[config.mk]
export PLATFORM = asap7
export DESIGN_NAME = text_font_ram_ctrl_flat
export DESIGN_NICKNAME = d
export VERILOG_FILES = /design/src/rtl/text_font_ram_ctrl_if.sv /design/src/rtl/text_font_ram_ctrl.sv /design/src/flat_wrapper.sv
export SDC_FILE = /design/constraint.sdc
export NUM_CORES = 1
export LEC_CHECK = 0
export ABC_CLOCK_PERIOD_IN_PS = 280
export BUFFER_PORTS_ARGS = -buffer_cell BUFx2_ASAP7_75t_R
export CELL_PAD_IN_SITES_DETAIL_PLACEMENT = 0
export CELL_PAD_IN_SITES_GLOBAL_PLACEMENT = 1
export CORE_ASPECT_RATIO = 1.5
export CORE_UTILIZATION = 43
export CORNER = BC
export CTS_BUF_LIST = BUFx2_ASAP7_75t_R BUFx4_ASAP7_75t_R BUFx8_ASAP7_75t_R
export CTS_CLUSTER_SIZE = 14
export DETAILED_ROUTE_END_ITERATION = 12
export PLACE_DENSITY = 0.89
export SYNTH_ARGS = -nofsm -noshare
export SYNTH_HDL_FRONTEND = slang
export SYNTH_SLANG_ARGS = --single-unit
export TNS_END_PERCENT = 5
[constraint.sdc]
# times in ps, capacitances in fF
create_clock -name clk_i -period 280 [get_ports clk_i]
set_input_delay 0 -clock clk_i [delete_from_list [all_inputs] [get_ports clk_i]]
set_output_delay 0 -clock clk_i [all_outputs]
set_load 5 [all_outputs]
[src/rtl/text_font_ram_ctrl_if.sv]
// Host, fill-engine and font RAM port-A signals between the controller and its neighbours.
// No storage, so it adds no latency.
// Flow control is set by the controller: host uses hcyc/hack, fill uses busy/done.
interface text_font_ram_ctrl_if;
   // host bus
   logic        hcyc_i;
   logic        hwe_i;
   logic [3:0]  hsel_i;
   logic [13:0] hadr_i;
   logic [31:0] hdat_i;
   logic        hack_o;
   logic [31:0] hdat_o;
   // fill engine control
   logic        fill_start_i;
   logic [13:0] fill_adr_i;
   logic [13:0] fill_cnt_i;
   logic [31:0] fill_pat_i;
   logic        fill_busy_o;
   logic        fill_done_o;
   // font RAM port A
   logic        ram_cs_o;
   logic        ram_we_o;
   logic [3:0]  ram_sel_o;
   logic [13:0] ram_adr_o;
   logic [31:0] ram_dat_o;
   logic [31:0] ram_dat_i;

   modport master (
      output hcyc_i, hwe_i, hsel_i, hadr_i, hdat_i,
      output fill_start_i, fill_adr_i, fill_cnt_i, fill_pat_i,
      output ram_dat_i,
      input  hack_o, hdat_o, fill_busy_o, fill_done_o,
      input  ram_cs_o, ram_we_o, ram_sel_o, ram_adr_o, ram_dat_o
   );

   modport slave (
      input  hcyc_i, hwe_i, hsel_i, hadr_i, hdat_i,
      input  fill_start_i, fill_adr_i, fill_cnt_i, fill_pat_i,
      input  ram_dat_i,
      output hack_o, hdat_o, fill_busy_o, fill_done_o,
      output ram_cs_o, ram_we_o, ram_sel_o, ram_adr_o, ram_dat_o
   );
endinterface

[src/rtl/text_font_ram_ctrl.sv]
// Arbitrates font RAM port A between the host bus and a pattern-fill engine (round robin).
// Latency: host write acks 2 clocks after grant, host read pRdLat+1; one fill word per grant.
// Backpressure: host held in HACK until hcyc_i drops; fill words interleave with host requests.
module text_font_ram_ctrl #(
   parameter int pRdLat = 2
) (
   input  logic                  clk_i,
   input  logic                  rst_ni,
   text_font_ram_ctrl_if.slave   bus
);

   typedef enum logic [2:0] {IDLE, HWR, HRD, HACK, FWR} state_t;

   localparam logic [1:0] RD_LOAD = 2'(pRdLat - 1);

   state_t      state;
   logic        last_fill;   // 1: fill had the most recent grant
   logic [1:0]  rd_cnt;
   logic [13:0] fill_ptr;
   logic [13:0] fill_left;
   logic [31:0] fill_pat;

   logic host_pend;
   logic fill_pend;
   logic grant_host;
   logic grant_fill;

   // Round-robin grant decision, only acted on while IDLE
   always_comb begin
      host_pend  = bus.hcyc_i;
      fill_pend  = bus.fill_busy_o;
      grant_host = host_pend && (!fill_pend || last_fill);
      grant_fill = fill_pend && (!host_pend || !last_fill);
   end

   // Arbiter FSM, fill engine bookkeeping and all registered outputs
   always_ff @(posedge clk_i or negedge rst_ni) begin
      if (!rst_ni) begin
         state           <= IDLE;
         last_fill       <= 1'b1;
         rd_cnt          <= '0;
         fill_ptr        <= '0;
         fill_left       <= '0;
         fill_pat        <= '0;
         bus.hack_o      <= 1'b0;
         bus.hdat_o      <= '0;
         bus.fill_busy_o <= 1'b0;
         bus.fill_done_o <= 1'b0;
         bus.ram_cs_o    <= 1'b0;
         bus.ram_we_o    <= 1'b0;
         bus.ram_sel_o   <= '0;
         bus.ram_adr_o   <= '0;
         bus.ram_dat_o   <= '0;
      end else begin
         bus.fill_done_o <= 1'b0;

         // A start is only accepted while no fill is running; zero-length fills finish at once
         if (bus.fill_start_i && !bus.fill_busy_o) begin
            if (bus.fill_cnt_i == 14'd0) begin
               bus.fill_done_o <= 1'b1;
            end else begin
               fill_ptr        <= bus.fill_adr_i;
               fill_left       <= bus.fill_cnt_i;
               fill_pat        <= bus.fill_pat_i;
               bus.fill_busy_o <= 1'b1;
            end
         end

         case (state)
            IDLE: begin
               if (grant_host) begin
                  last_fill     <= 1'b0;
                  bus.ram_cs_o  <= 1'b1;
                  bus.ram_sel_o <= bus.hsel_i;
                  bus.ram_adr_o <= bus.hadr_i;
                  if (bus.hwe_i) begin
                     state         <= HWR;
                     bus.ram_we_o  <= 1'b1;
                     bus.ram_dat_o <= bus.hdat_i;
                  end else begin
                     state        <= HRD;
                     bus.ram_we_o <= 1'b0;
                     rd_cnt       <= RD_LOAD;
                  end
               end else if (grant_fill) begin
                  // fill_busy_o is high here, so no start can touch the pointer this clock
                  state         <= FWR;
                  last_fill     <= 1'b1;
                  bus.ram_cs_o  <= 1'b1;
                  bus.ram_we_o  <= 1'b1;
                  bus.ram_sel_o <= 4'hF;
                  bus.ram_adr_o <= fill_ptr;
                  bus.ram_dat_o <= fill_pat;
                  fill_ptr      <= fill_ptr + 14'd1;
                  fill_left     <= fill_left - 14'd1;
               end
            end
            HWR: begin
               state        <= HACK;
               bus.ram_cs_o <= 1'b0;
               bus.ram_we_o <= 1'b0;
               bus.hack_o   <= 1'b1;
            end
            HRD: begin
               if (rd_cnt == 2'd0) begin
                  state        <= HACK;
                  bus.hdat_o   <= bus.ram_dat_i;
                  bus.ram_cs_o <= 1'b0;
                  bus.hack_o   <= 1'b1;
               end else begin
                  rd_cnt <= rd_cnt - 2'd1;
               end
            end
            HACK: begin
               // Stay until the host drops its cycle so it cannot be re-granted on a stale request
               if (!bus.hcyc_i) begin
                  state      <= IDLE;
                  bus.hack_o <= 1'b0;
               end
            end
            FWR: begin
               state        <= IDLE;
               bus.ram_cs_o <= 1'b0;
               bus.ram_we_o <= 1'b0;
               if (fill_left == 14'd0) begin
                  bus.fill_busy_o <= 1'b0;
                  bus.fill_done_o <= 1'b1;
               end
            end
            default: begin
               state        <= IDLE;
               bus.ram_cs_o <= 1'b0;
               bus.ram_we_o <= 1'b0;
               bus.hack_o   <= 1'b0;
            end
         endcase
      end
   end

endmodule

[src/flat_wrapper.sv]
// flat-port wrapper written by rule: the top's interface ports become plain ports
module text_font_ram_ctrl_flat 
#(
   parameter int pRdLat = 2
)
  (clk_i, rst_ni, bus_hcyc_i, bus_hwe_i, bus_hsel_i, bus_hadr_i, bus_hdat_i, bus_fill_start_i, bus_fill_adr_i, bus_fill_cnt_i, bus_fill_pat_i, bus_ram_dat_i, bus_hack_o, bus_hdat_o, bus_fill_busy_o, bus_fill_done_o, bus_ram_cs_o, bus_ram_we_o, bus_ram_sel_o, bus_ram_adr_o, bus_ram_dat_o);
  text_font_ram_ctrl_if bus_i ();
  input  logic clk_i;
  input  logic rst_ni;
  input wire logic [$bits(bus_i.hcyc_i)-1:0] bus_hcyc_i;
  input wire logic [$bits(bus_i.hwe_i)-1:0] bus_hwe_i;
  input wire logic [$bits(bus_i.hsel_i)-1:0] bus_hsel_i;
  input wire logic [$bits(bus_i.hadr_i)-1:0] bus_hadr_i;
  input wire logic [$bits(bus_i.hdat_i)-1:0] bus_hdat_i;
  input wire logic [$bits(bus_i.fill_start_i)-1:0] bus_fill_start_i;
  input wire logic [$bits(bus_i.fill_adr_i)-1:0] bus_fill_adr_i;
  input wire logic [$bits(bus_i.fill_cnt_i)-1:0] bus_fill_cnt_i;
  input wire logic [$bits(bus_i.fill_pat_i)-1:0] bus_fill_pat_i;
  input wire logic [$bits(bus_i.ram_dat_i)-1:0] bus_ram_dat_i;
  output wire logic [$bits(bus_i.hack_o)-1:0] bus_hack_o;
  output wire logic [$bits(bus_i.hdat_o)-1:0] bus_hdat_o;
  output wire logic [$bits(bus_i.fill_busy_o)-1:0] bus_fill_busy_o;
  output wire logic [$bits(bus_i.fill_done_o)-1:0] bus_fill_done_o;
  output wire logic [$bits(bus_i.ram_cs_o)-1:0] bus_ram_cs_o;
  output wire logic [$bits(bus_i.ram_we_o)-1:0] bus_ram_we_o;
  output wire logic [$bits(bus_i.ram_sel_o)-1:0] bus_ram_sel_o;
  output wire logic [$bits(bus_i.ram_adr_o)-1:0] bus_ram_adr_o;
  output wire logic [$bits(bus_i.ram_dat_o)-1:0] bus_ram_dat_o;
  assign bus_i.hcyc_i = bus_hcyc_i;
  assign bus_i.hwe_i = bus_hwe_i;
  assign bus_i.hsel_i = bus_hsel_i;
  assign bus_i.hadr_i = bus_hadr_i;
  assign bus_i.hdat_i = bus_hdat_i;
  assign bus_i.fill_start_i = bus_fill_start_i;
  assign bus_i.fill_adr_i = bus_fill_adr_i;
  assign bus_i.fill_cnt_i = bus_fill_cnt_i;
  assign bus_i.fill_pat_i = bus_fill_pat_i;
  assign bus_i.ram_dat_i = bus_ram_dat_i;
  assign bus_hack_o = bus_i.hack_o;
  assign bus_hdat_o = bus_i.hdat_o;
  assign bus_fill_busy_o = bus_i.fill_busy_o;
  assign bus_fill_done_o = bus_i.fill_done_o;
  assign bus_ram_cs_o = bus_i.ram_cs_o;
  assign bus_ram_we_o = bus_i.ram_we_o;
  assign bus_ram_sel_o = bus_i.ram_sel_o;
  assign bus_ram_adr_o = bus_i.ram_adr_o;
  assign bus_ram_dat_o = bus_i.ram_dat_o;
  text_font_ram_ctrl #(.pRdLat(pRdLat)) u_core (.clk_i(clk_i), .rst_ni(rst_ni), .bus(bus_i));
endmodule
# After elaboration in Yosys (flattened, before gate mapping)
# Index checks and enable logic that the tools add are counted.
[op_classes] add_sub_neg=3 n_eq_ne=11 muxes=46 n_bitwise=4 reduce_logical=25
[ops] operator="$mux W14" n=12
[ops] operator="$mux W32" n=3
[ops] operator="$logic_not A14 Y1" n=2
[ops] operator="$mux W1" n=16
[ops] operator="$add A14 B1 Y14 const B" n=1
[ops] operator="$sub A14 B1 Y14 const B" n=1
[ops] operator="$mux W3" n=4
[ops] operator="$pmux W3 S4" n=1
[ops] operator="$reduce_and A3 Y1" n=4
[ops] operator="$mux W2" n=4
[ops] operator="$mux W4" n=2
[ops] operator="$ne A2 B2 Y1 const B" n=4
[ops] operator="$reduce_and A2 Y1" n=4
[ops] operator="$eq A3 B2 Y1 const B" n=2
[ops] operator="$ne A2 B1 Y1 const B" n=2
[ops] operator="$not A1 Y1" n=4
[ops] operator="$pmux W1 S4" n=1
[ops] operator="$pmux W2 S2" n=1
[ops] operator="$reduce_and A4 Y1" n=1
[ops] operator="$reduce_bool A2 Y1" n=2
[ops] operator="$reduce_or A2 Y1" n=2
[ops] operator="$eq A3 B1 Y1 const B" n=1
[ops] operator="$eq A3 B3 Y1 const B" n=1
[ops] operator="$logic_and A1 B1 Y1" n=3
[ops] operator="other kinds (8)" n=11
[word_totals] reg_bits=153 input_bits=147 out_inout_bits=87 wordCells=104

# Depth between registers and ports, before layout
# Gate-level depths: netlist of the first run.
[depth] depth_word=6 depth_mapped=9 ltp_nobuf=6

# Worst setup path after synthesis of the first run
# No wires, ideal clock.
[synth_path] path_type="register to register" from="register u_core.fill_ptr[1]" to="register u_core.fill_ptr[13]" setup_time_ps=5.7 arrival_time_ps=200.7 path_slack_ps=73.6 stages_incl_launch_ff=6 path_buffers=0 synth_period_minus_slack_ps=206.4 path_cell_list="DFFASRHQNx1 -> OR3x2 -> OR4x2 -> OR4x1 -> AO21x1 -> AO221x2"
[synth_via] elab_chain_cells=4
[synth_rtl] item="start, declared" line="text_font_ram_ctrl.sv:19" rtl="logic [13:0] fill_ptr;"
[synth_rtl] item="start signal, assigned" line="text_font_ram_ctrl.sv:62" rtl="fill_ptr <= bus.fill_adr_i;"
[synth_rtl] item="start signal, assigned" line="text_font_ram_ctrl.sv:94" rtl="fill_ptr <= fill_ptr + 14'd1;"
[synth_rtl] item="$add A14 B1 Y14" line="text_font_ram_ctrl.sv:94"
[synth_rtl] item="$mux W14" line="text_font_ram_ctrl.sv:85" rtl="end else if (grant_fill) begin"
[synth_rtl] item="$mux W14" line="text_font_ram_ctrl.sv:71" rtl="if (grant_host) begin"
[synth_rtl] item="$mux W14" line="text_font_ram_ctrl.sv:69" rtl="case (state)"
# Every way passes these cells.
# A chain may end at the register's enable or synchronous reset.

# Worst setup path in the final report of the first run
[layout_path] from="register u_core.state[0]" to="register u_core.fill_left[8]"
[layout_via] elab_chain_cells=2
[layout_rtl] item="start, declared" line="text_font_ram_ctrl.sv:16" rtl="state_t state;"
[layout_rtl] item="start signal, assigned" line="text_font_ram_ctrl.sv:39" rtl="state <= IDLE;"
[layout_rtl] item="start signal, assigned" line="text_font_ram_ctrl.sv:77" rtl="state <= HWR;"
[layout_rtl] item="start signal, assigned" line="text_font_ram_ctrl.sv:81" rtl="state <= HRD;"
[layout_rtl] item="$logic_not A3 Y1" line="text_font_ram_ctrl.sv:69"
[layout_rtl] item="$mux W14" line="text_font_ram_ctrl.sv:69"
[layout_rtl] item="end signal, assigned" line="text_font_ram_ctrl.sv:63" rtl="fill_left <= bus.fill_cnt_i;"
[layout_rtl] item="end signal, assigned" line="text_font_ram_ctrl.sv:95" rtl="fill_left <= fill_left - 14'd1;"
[layout_rtl] item="end, declared" line="text_font_ram_ctrl.sv:20" rtl="logic [13:0] fill_left;"
# Every way passes these cells.

==> flow_metrics.env, run 1 <==
export IMPL_ctsResizeCount=0
export IMPL_grt_pass1_wl_mm=4.540
export IMPL_grt_pass1_vias=9139
export IMPL_first_iter_violations=306
export IMPL_ys_warn_count=1
export IMPL_syn_area_sq_um=111.4
export IMPL_synthFlopType="DFFASRHQNx1"
export IMPL_ys_seq_area_share_pct=52.06
export IMPL_htreeDepth=4
export IMPL_tritoncts="done"
export IMPL_power_total_mw=4.111
export IMPL_grt_setup_unrepaired="no"
export IMPL_p_per_area_nw_per_um2=22350
export IMPL_fp_dieW_microns=15.14
export IMPL_violations="negative hold slack"
export IMPL_cp_endpoint="u_core.fill_left[8]$_DFF_PN0_"
export IMPL_rrSetupSlack_ps=13
export IMPL_outcome="complete, but fails checks"
export IMPL_dieHeight_microns=21.71
export IMPL_p_leak_nw=102.4
export IMPL_worst_hold_slack_ps=-9.398
export IMPL_synth_simple_area_share_pct=16.35
export IMPL_fin_crit_sh_pct=95.30
export IMPL_regToRegStartpoint="u_core.state[0]$_DFFE_PN0P_"
export IMPL_synth_seq_cells=153
export IMPL_async_flop_share_pct=100.0
export IMPL_io_pins=234
export IMPL_die_area_sq_um=328.8
export IMPL_maxCapViolations=0
export IMPL_synth_top_cell_area_share_pct=52.06
export IMPL_r2r_end="u_core.fill_left[8]$_DFF_PN0_"
export IMPL_cts_buffers=17
export IMPL_detailedPlacementHpwl_mm=1.970
export IMPL_synth_area_per_cell_sq_um=0.1445
export IMPL_yosys_area_top_type="DFFASRHQNx1"
export IMPL_first_pass_iters=4
export IMPL_port_buffers=233
export IMPL_cp_end_kind="flip-flop"
export IMPL_synthAdderAreaFrac_pct=0
export IMPL_design_core_area_sq_um=254.0
export IMPL_finalClockSkew_ps=5.022
export IMPL_overflow=0
export IMPL_synth_comb_area_leader="compound AO/OA/AOI/OAI gates"
export IMPL_ant_nets=0
export IMPL_finalNetCount=1868
export IMPL_tightest_slew_ps=143.2
export IMPL_grt_max_degree=71
export IMPL_clkSlewWorstSetupHoldPaths_ps=16
export IMPL_fin_crit_ps=266.9
export IMPL_dp_slack_ps=26.58
export IMPL_setup_ws_ps=13.15
export IMPL_cts_sinks=153
export IMPL_area_growth_pct=65.13
export IMPL_fmax_mhz=3747
export IMPL_crit_type="flip-flop to flip-flop"
export IMPL_place_area_sq_um=137.3
export IMPL_root_buffer="BUFx4"
export IMPL_drive_gt1_share_pct=55.31
export IMPL_final_cells=1878
export IMPL_place_gp_congestion=0.5511
export IMPL_antenna_cells=0
export IMPL_design_area_sq_um=184.0
export IMPL_setup_viol=0
export IMPL_track_usage_pct=10.77
export IMPL_wirelength_mm=3.658
export IMPL_drc_errors=0
export IMPL_clock_path_buffers=2
export IMPL_synth_area_leaders="DFFASRHQNx1 52%, AO21x1 8.1%, NOR2x1 6.0%"
export IMPL_dp_cells=1268
export IMPL_hp_class="primary input to flip-flop"
export IMPL_wire_per_inst_microns=1.948
export IMPL_synth_cell_type_count=36
export IMPL_ir_worst_vdd_v=0.007794
export IMPL_synth_xor_area_share_pct=0.4319
export IMPL_syn_inst=771
export IMPL_worstPathRequired_ps=328
export IMPL_critPathLaunchType="flip-flop"
export IMPL_clock_latency_ps=61
export IMPL_hold_viol=14
export IMPL_maxSlewViolCount=0
export IMPL_rr_worst_depth=8
export IMPL_relSlewSlack_pct=55.25
export IMPL_vias=11719
export IMPL_synth_compound_area_share_pct=23.03
export IMPL_initial_utilization_pct=43.85
export IMPL_final_util_pct=72.42
export IMPL_vias_per_cell=6.240
export IMPL_path_max_fanout=28
export IMPL_startpoint="u_core.state[0]$_DFFE_PN0P_"
export IMPL_worstPathArrival_ps=315
export IMPL_rows=72
export IMPL_setup_tns_ps=0
where the power goes:
part / leakage, nW / switching [mW] / total (mW) / internal, mW
Combinational: 80.3 / 1.13 / 2.10 / 0.964
Clock: 3.53 / 0.314 / 0.663 / 0.350
Sequential: 18.6 / 0.220 / 1.35 / 1.13
worst max-delay path: stages, from the launching register on:
cell	delay (ps)
DFFASRHQNx1	67
NAND3x1	33
AO211x2	26
INVx3	20
AND4x1	33
XNOR2x2	25
AO32x1	17
BUFx2	13
BUFx2	12
cell usage in the layout, fill, tap and decap left out, types with 18 or more instances in the layout:
cell and instances:
AO21x1 103, DFFASRHQNx1 153, AND2x2 18, NAND2x1 55, NOR2x1 77, BUFx2 812, BUFx8 20, INVx1 119
TIEHIx1 153, OA21x2 25, OA211x2 40, AOI21x1 41
logic make-up after synthesis:
kind of cell	after synthesis
buffers and inverters	169
and+or+nand+nor	201
other	1
DFF	153
AOI/OAI and AO/OA	244
xor gates and xnor gates	3
flip-flops by register name, indices dropped and copies added (netlist names):
register,cells
u_core.bus.fill_done_o,1
u_core.rd_cnt,2
u_core.fill_pat,32
u_core.bus.ram_adr_o,14
u_core.fill_left,14
u_core.bus.hack_o,1
u_core.last_fill,1
u_core.state,3
u_core.fill_ptr,14
u_core.bus.ram_cs_o,1
u_core.bus.hdat_o,32
u_core.bus.ram_dat_o,32
u_core.bus.ram_we_o,1
u_core.bus.ram_sel_o,4
u_core.bus.fill_busy_o,1
area by class of cell:
| class | instances | area, sq um |
|---|---|---|
| well taps | 144 | 4.199 |
| inverters | 121 | 5.336 |
| repair buffers | 827 | 61.08 |
| clock buffers | 25 | 3.791 |
| flip-flops and latches | 153 | 58.00 |
| fillers | 1068 | 70.07 |
| tie cells | 153 | 6.692 |
| multi-input cells | 448 | 44.37 |
| clock inverters | 7 | 0.5103 |
per-layer routing:
metal / share of wire, % / track usage, % / routed length (microns)
M7: 0 / 0 / 0
M6: 0 / 0 / 0
M5: 4.8 / 4.104 / 177
M4: 12 / 3.870 / 432
M3: 54 / 22.73 / 1983
M2: 29 / 21.97 / 1064
cells in the mapped netlist, types with 3 or more instances:
cell	number
AO21x1	103
AND3x1	8
NOR2x1	77
OA211x2	40
OR2x2	4
AND4x1	9
OAI21x1	8
NAND2x1	55
BUFx2	38
OR4x1	5
BUFx3	9
DFFASRHQNx1	153
AO32x1	15
AOI21x1	41
AO221x1	6
AND2x2	18
XNOR2x2	3
OA21x2	25
INVx1	119
OR3x1	16
worst min path at each step:
| stage | start | endpoint | cells after the start |
|---|---|---|---|
| final | bus_fill_cnt_i[6] | u_core.fill_left[6]$_DFF_PN0_ | 5 |
| after global routing | bus_fill_pat_i[10] | u_core.fill_pat[10]$_DFFE_PN0P_ | 5 |
| after CTS | bus_fill_adr_i[7] | u_core.fill_ptr[7]$_DFF_PN0_ | 3 |
| after detailed placement | bus_ram_dat_i[10] | u_core.bus.hdat_o[10]$_DFFE_PN0P_ | 2 |
| after global placement | bus_ram_dat_i[10] | u_core.bus.hdat_o[10]$_DFFE_PN0P_ | 2 |
| after floorplan | rst_ni | u_core.last_fill$_DFFE_PN1P_ | 0 |
repair_timing:
| item | CTS | global route |
|---|---|---|
| setup buffers | 0 | 2 |
| endpoints found under the setup margin | 0 | 2 |
| hold endpoints to repair | 220 | 210 |
| hold buffers | 262 | 314 |
No activity file was read; power rests on OpenSTA's default activity.
==> inputs of run 2 (changes only) <==
--- a/config.mk
+++ b/config.mk
@@ -5,17 +5,18 @@
 export SDC_FILE = /design/constraint.sdc
 export NUM_CORES = 1
 export LEC_CHECK = 0
+export ABC_AREA = 1
 export ABC_CLOCK_PERIOD_IN_PS = 280
 export BUFFER_PORTS_ARGS = -buffer_cell BUFx2_ASAP7_75t_R
 export CELL_PAD_IN_SITES_DETAIL_PLACEMENT = 0
 export CELL_PAD_IN_SITES_GLOBAL_PLACEMENT = 1
 export CORE_ASPECT_RATIO = 1.5
-export CORE_UTILIZATION = 43
+export CORE_UTILIZATION = 44
 export CORNER = BC
 export CTS_BUF_LIST = BUFx2_ASAP7_75t_R BUFx4_ASAP7_75t_R BUFx8_ASAP7_75t_R
 export CTS_CLUSTER_SIZE = 14
 export DETAILED_ROUTE_END_ITERATION = 12
-export PLACE_DENSITY = 0.89
+export PLACE_DENSITY = 0.9
 export SYNTH_ARGS = -nofsm -noshare
 export SYNTH_HDL_FRONTEND = slang
 export SYNTH_SLANG_ARGS = --single-unit
==> run 2 against run 1 <==
The run still ends with negative hold slack unresolved. Worst hold slack improved by 1.5 ps. Maximum frequency rose by 8.6%. Core utilization rose by 0.19 points. Critical path depth rose by 1. Wire length fell by 1.0%. Flip-flop and latch count did not move. Die area rose by 5.8%. Non-clock buffer count rose by 57. Sequential power rose by 27%. Synthesized cell count rose by 13%. Cell area rose by 7.9%. Global-route usage fell by 0.11 points.
==> flow_metrics.env, run 2 <==
export IMPL_post_cts_setup_buffer_count=0
export IMPL_worst_hold_slack_ps=-7.944
export IMPL_worstPathArrival_ps=303
export IMPL_grt_max_degree=55
export IMPL_outcome="complete, but fails checks"
export IMPL_synthTopCellsByCount="162 x NOR2x1, 153 x DFFASRHQNx1, 123 x INVx1"
export IMPL_rr_worst_depth=9
export IMPL_wl_m3_mm=2.021
export IMPL_synth_area_leaders="DFFASRHQNx1 48%, NOR2x1 12%, AO21x1 7.5%"
export IMPL_syn_inst=874
export IMPL_synth_top_cell_area_share_pct=47.77
export IMPL_worstPathRequired_ps=338
export IMPL_finalNetCount=2033
export IMPL_drc_errors=0
export IMPL_critPathLaunchType="flip-flop"
export IMPL_synth_seq_cells=153
export IMPL_layout_common_cells="866 x BUFx2, 161 x NOR2x1, 153 x DFFASRHQNx1, 153 x TIEHIx1, 123 x INVx1"
export IMPL_clkSlewWorstSetupHoldPaths_ps=13
export IMPL_grt_setup_unrepaired="no"
export IMPL_setup_viol=0
export IMPL_ir_worst_vdd_v=0.008314
export IMPL_yosysMostFrequentCell="NOR2x1"
export IMPL_ant_nets=0
export IMPL_cts_hold_buf=285
export IMPL_io_pins=234
export IMPL_rows=75
export IMPL_maxCapViolations=0
export IMPL_cts_buffers=17
export IMPL_tightest_slew_ps=188.5
export IMPL_violations="negative hold slack"
export IMPL_p_leak_nw=100.5
export IMPL_vias_per_cell=5.797
export IMPL_cp_end_kind="flip-flop"
export IMPL_wirelength_mm=3.620
export IMPL_syn_area_sq_um=121.4
export IMPL_fin_crit_ps=245.7
export IMPL_track_usage_pct=10.66
export IMPL_grt_pass1_wl_mm=4.810
export IMPL_min_path_cells=5
export IMPL_detailedPlacementHpwl_mm=2.039
export IMPL_wirelength_m2_mm=1.098
export IMPL_ctsResizeCount=0
export IMPL_area_growth_pct=63.47
export IMPL_tritoncts="done"
export IMPL_root_buffer="BUFx4"
export IMPL_clock_path_buffers=2
export IMPL_htreeDepth=4
export IMPL_initial_utilization_pct=44.42
export IMPL_cts_sinks=153
export IMPL_first_iter_violations=212
export IMPL_fp_dieW_microns=15.56
export IMPL_fin_crit_sh_pct=87.74
export IMPL_maxSlewViolCount=0
export IMPL_ys_warn_count=1
export IMPL_hold_viol=3
export IMPL_wl_m4_microns=302
export IMPL_path_max_fanout=14
export IMPL_vias=11878
export IMPL_p_per_area_nw_per_um2=27830
export IMPL_wire_per_inst_microns=1.767
export IMPL_grt_pass1_vias=9940
export IMPL_synthFlopType="DFFASRHQNx1"
export IMPL_place_gp_congestion=0.5534
export IMPL_port_buffers=233
export IMPL_yosys_area_top_type="DFFASRHQNx1"
export IMPL_layout_commonest_cell="BUFx2"
export IMPL_dieHeight_microns=22.35
export IMPL_first_pass_iters=4
export IMPL_overflow=0
export IMPL_synth_cell_type_count=31
export IMPL_drive_gt1_share_pct=53.24
export IMPL_hp_class="primary input to flip-flop"
export IMPL_synth_area_per_cell_sq_um=0.1389
export IMPL_fmax_mhz=4070
export IMPL_antenna_cells=0
export IMPL_async_flop_share_pct=100.0
export IMPL_power_total_mw=5.524
export IMPL_ys_seq_area_share_pct=47.77
export IMPL_relSlewSlack_pct=41.09
export IMPL_design_core_area_sq_um=273.4
export IMPL_finalClockSkew_ps=4.420
export IMPL_crit_type="flip-flop to flip-flop"
export IMPL_setup_tns_ps=0
export IMPL_layout_top_registers="u_core.bus.hdat_o (32), u_core.bus.ram_dat_o (32), u_core.fill_pat (32)"
export IMPL_clock_latency_ps=61
export IMPL_die_area_sq_um=347.8
[run 2: cell count changes after synthesis, sizes merged, moves of 15 or more]
cell,previous run,this run
AO21,103,124
AO32,15,0
AOI21,41,22
NAND2,55,92
NOR2,77,164
OA211,40,0
OAI21,8,24
OAI22,1,16
OR3,18,1
[run 2: final timing paths]
kind / start / end / slack, ps
setup / recovery: u_core.state[1]$_DFFE_PN0P_ / u_core.fill_left[4]$_DFF_PN0_ / 34
hold / removal: bus_ram_dat_i[29] / u_core.bus.hdat_o[29]$_DFFE_PN0P_ / -8
setup reg to reg: u_core.state[1]$_DFFE_PN0P_ / u_core.fill_left[4]$_DFF_PN0_ / 34
hold reg to reg: u_core.bus.ram_cs_o$_DFFE_PN0P_ / u_core.bus.ram_cs_o$_DFFE_PN0P_ / 39
max in group asynchronous: rst_ni / u_core.bus.ram_adr_o[8]$_DFFE_PN0P_ / 209
min in group asynchronous: rst_ni / u_core.last_fill$_DFFE_PN1P_ / 5
[run 2: where the power goes]
part / total [mW] / internal [mW] / switching [mW]
logic: 3.16 / 1.58 / 1.59
clock network: 0.649 / 0.343 / 0.306
registers: 1.71 / 1.35 / 0.366
total: 5.52 / 3.26 / 2.26
[run 2: worst max-delay path, cell delays in order, from the launching register on]
cell         delay (ps)
DFFASRHQNx1          59
AND2x4               27
NAND2x2              15
NOR2x2               34
BUFx6f               29
BUFx3                23
AOI22x1              12
BUFx2                15
OAI21x1               7
BUFx2                14
[run 2: cell type report]
cell class	count	area, sq um
clock buffers	26	3.762
clock inverters	6	0.4957
fillers	1123	74.88
inverters	126	5.570
multi-input cells	551	54.38
flip-flops and latches	153	58.00
well taps	150	4.374
tie cells	153	6.692
repair buffers	884	65.22
[run 2: per-layer routing]
layer / up-vias / GRT usage (%) / share of wire (%)
M2: 6265 / 21.62 / 30
M5: 0 / 4.983 / 5.4
M6: 0 / 0 / 0
M4: 179 / 2.633 / 8.3
M7: - / 0 / 0
M3: 798 / 22.85 / 56
M1: 4636 / - / -
[run 2: cells by family after synthesis]
group | count (synthesis) | share of synthesized area (%)
other cells | 1 | 0.03602
compound gates | 239 | 20.52
buf+inv | 169 | 7.469
xor+xnor | 6 | 0.7925
flops | 153 | 47.77
simple gates | 306 | 23.41
[run 2: metrics by stage]
| stage | instance area, sq um | utilization (%) | setup WS (ps) | hold WS [ps] | cells |
|---|---|---|---|---|---|
| global route | 198.5 | 72.61 | 26.16 | -12.84 | 2049 |
| CTS | 173.6 | 63.49 | 37.02 | -47.86 | 1707 |
| finish | 198.5 | 72.61 | 34.32 | -7.944 | 2049 |
| floorplan | 128.1 | - | 74.76 | -25.79 | 1026 |
| detailed placement | 148.5 | 54.33 | 60.66 | 13.96 | 1390 |
| global placement | 148.5 | 54.33 | 63.97 | 13.82 | 1390 |
==> inputs of run 3 (changes only) <==
--- a/config.mk
+++ b/config.mk
@@ -8,7 +8,7 @@
 export ABC_AREA = 1
 export ABC_CLOCK_PERIOD_IN_PS = 280
 export BUFFER_PORTS_ARGS = -buffer_cell BUFx2_ASAP7_75t_R
-export CELL_PAD_IN_SITES_DETAIL_PLACEMENT = 0
+export CELL_PAD_IN_SITES_DETAIL_PLACEMENT = 1
 export CELL_PAD_IN_SITES_GLOBAL_PLACEMENT = 1
 export CORE_ASPECT_RATIO = 1.5
 export CORE_UTILIZATION = 44
==> run 3 against run 2 <==
The run now ends clean. Clock power increased by 3.7%. Sequential share of layout area increased by 0.22 points. Core utilization is 0.54 points lower. Global-route usage grew 3.5 points. Setup slack worse by 18 ps. Wire length increased by 60%. First-iteration DRC count rose by 33%. Final cell count shrank 0.93%. Via count grew 15%. Largest cell class unchanged.
==> flow_metrics.env, run 3 (synthesis results as in run 2) <==
export IMPL_outcome="completed"
export IMPL_track_usage_pct=14.19
export IMPL_io_pins=234
export IMPL_die_area_sq_um=347.8
export IMPL_cts_hold_buf=288
export IMPL_wirelength_mm=5.807
export IMPL_tightest_slew_ps=203.9
export IMPL_dieHeight_microns=22.35
export IMPL_initial_utilization_pct=44.42
export IMPL_fin_crit_sh_pct=94.28
export IMPL_finalNetCount=2014
export IMPL_first_pass_iters=4
export IMPL_final_cells=2030
export IMPL_grt_setup_unrepaired="no"
export IMPL_hold_viol=0
export IMPL_critPathLaunchType="flip-flop"
export IMPL_vias=13631
export IMPL_rows=75
export IMPL_grt_pass1_vias=11029
export IMPL_drc_errors=0
export IMPL_fp_dieW_microns=15.56
export IMPL_place_gp_congestion=0.5534
export IMPL_crit_path_frequent_cell="BUFx2"
export IMPL_slowest_stage="DFFASRHQNx1"
export IMPL_dp_cells=1390
export IMPL_clkSlewWorstSetupHoldPaths_ps=19
export IMPL_critPathMaxStageDelay_ps=61
export IMPL_place_area_sq_um=148.5
export IMPL_worstPathRequired_ps=327
export IMPL_fin_crit_ps=264.0
export IMPL_root_buffer="BUFx4"
export IMPL_wire_per_inst_microns=2.861
export IMPL_layout_common_cells="840 x BUFx2, 161 x NOR2x1, 153 x DFFASRHQNx1, 153 x TIEHIx1, 123 x INVx1"
export IMPL_layout_commonest_cell="BUFx2"
export IMPL_overflow=0
export IMPL_area_growth_pct=62.26
export IMPL_port_buffers=233
export IMPL_hp_class="primary input to flip-flop"
export IMPL_worst_hold_slack_ps=2.659
export IMPL_ant_nets=0
export IMPL_dp_slack_ps=60.05
export IMPL_clock_path_buffers=2
export IMPL_post_cts_setup_buffer_count=0
export IMPL_detailedPlacementHpwl_mm=2.248
export IMPL_ir_worst_vdd_v=0.007768
export IMPL_htreeDepth=4
export IMPL_clock_latency_ps=62
export IMPL_grt_max_degree=55
export IMPL_grt_pass1_wl_mm=6.131
export IMPL_setup_viol=0
export IMPL_ctsResizeCount=0
export IMPL_setup_ws_ps=16.03
export IMPL_power_total_mw=5.764
export IMPL_final_util_pct=72.07
export IMPL_first_iter_violations=283
export IMPL_fmax_mhz=3788
export IMPL_layout_top_registers="u_core.bus.hdat_o (32), u_core.bus.ram_dat_o (32), u_core.fill_pat (32)"
export IMPL_design_area_sq_um=197.0
export IMPL_crit_chain="AND2x4 -> NAND2x2 -> NOR2x2 -> BUFx6f -> BUFx3 -> AOI21x1 -> BUFx2 -> AOI22x1 -> BUFx2"
export IMPL_maxSlewViolCount=0
export IMPL_crit_type="flip-flop to flip-flop"
export IMPL_setup_tns_ps=0
export IMPL_tritoncts="done"
export IMPL_antenna_cells=0
export IMPL_p_per_area_nw_per_um2=29260
export IMPL_p_leak_nw=99.58
export IMPL_vias_per_cell=6.715
export IMPL_path_max_fanout=14
export IMPL_cts_buffers=17
export IMPL_relSlewSlack_pct=36.29
export IMPL_worstPathArrival_ps=311
export IMPL_drive_gt1_share_pct=52.77
export IMPL_design_core_area_sq_um=273.4
export IMPL_cp_end_kind="flip-flop"
export IMPL_cts_sinks=153
export IMPL_maxCapViolations=0
export IMPL_finalClockSkew_ps=5.518
run 3: cell count changes in the layout (fill, tap and decap cells not counted):
cell   change
INVx3      +2
INVx5      +1
INVx4      -2
INVx2      +6
BUFx2     -26
run 3: final timing paths:
check	cells past startpoint	from	endpoint	slack, ps
setup reg to reg	9	u_core.state[0]$_DFFE_PN0P_	u_core.fill_left[8]$_DFF_PN0_	16
hold / removal	7	bus_fill_adr_i[12]	u_core.fill_ptr[12]$_DFF_PN0_	3
max in group asynchronous	6	rst_ni	u_core.fill_pat[27]$_DFFE_PN0P_	195
min in group asynchronous	6	rst_ni	u_core.bus.hdat_o[20]$_DFFE_PN0P_	4
setup / recovery	9	u_core.state[0]$_DFFE_PN0P_	u_core.fill_left[8]$_DFF_PN0_	16
hold reg to reg	1	u_core.rd_cnt[1]$_DFFE_PN0P_	u_core.rd_cnt[1]$_DFFE_PN0P_	40
run 3: routing by layer:
| layer | share of wire, % | wire length (microns) | GRT usage [%] | vias to the layer above |
|---|---|---|---|---|
| M3 | 58 | 3343 | 33.62 | 1364 |
| M6 | 0 | 0 | 0 | 0 |
| M7 | 0 | 0 | 0 | - |
| M1 | - | - | - | 4598 |
| M4 | 9.8 | 571 | 2.757 | 276 |
| M5 | 6.0 | 349 | 6.007 | 0 |
| M2 | 27 | 1543 | 26.07 | 7393 |
run 3: final cells by class:
type	instances	area, sq um
Clock buffer	19	3.251
Inverter	126	5.570
Tie cell	153	6.692
Sequential cell	153	58.00
Fill cell	2461	76.36
Multi-Input combinational cell	551	54.38
Clock inverter	13	0.9185
Timing Repair Buffer	865	63.83
Tap cell	150	4.374
run 3: where the power goes:
part           switching (mW)  internal [mW]  leakage (nW)
registers               0.417           1.34          17.8
clock network           0.352          0.320          3.42
logic                    1.78           1.55          78.3
total                    2.55           3.22          99.6
run 3: worst max-delay path, delay by kind of cell, from the launching register on:
kind	cells	cell delay [ps]
AOI/OAI and AO/OA	2	21
DFF	1	61
buffers and inverters	4	85
and+or+nand+nor	3	73
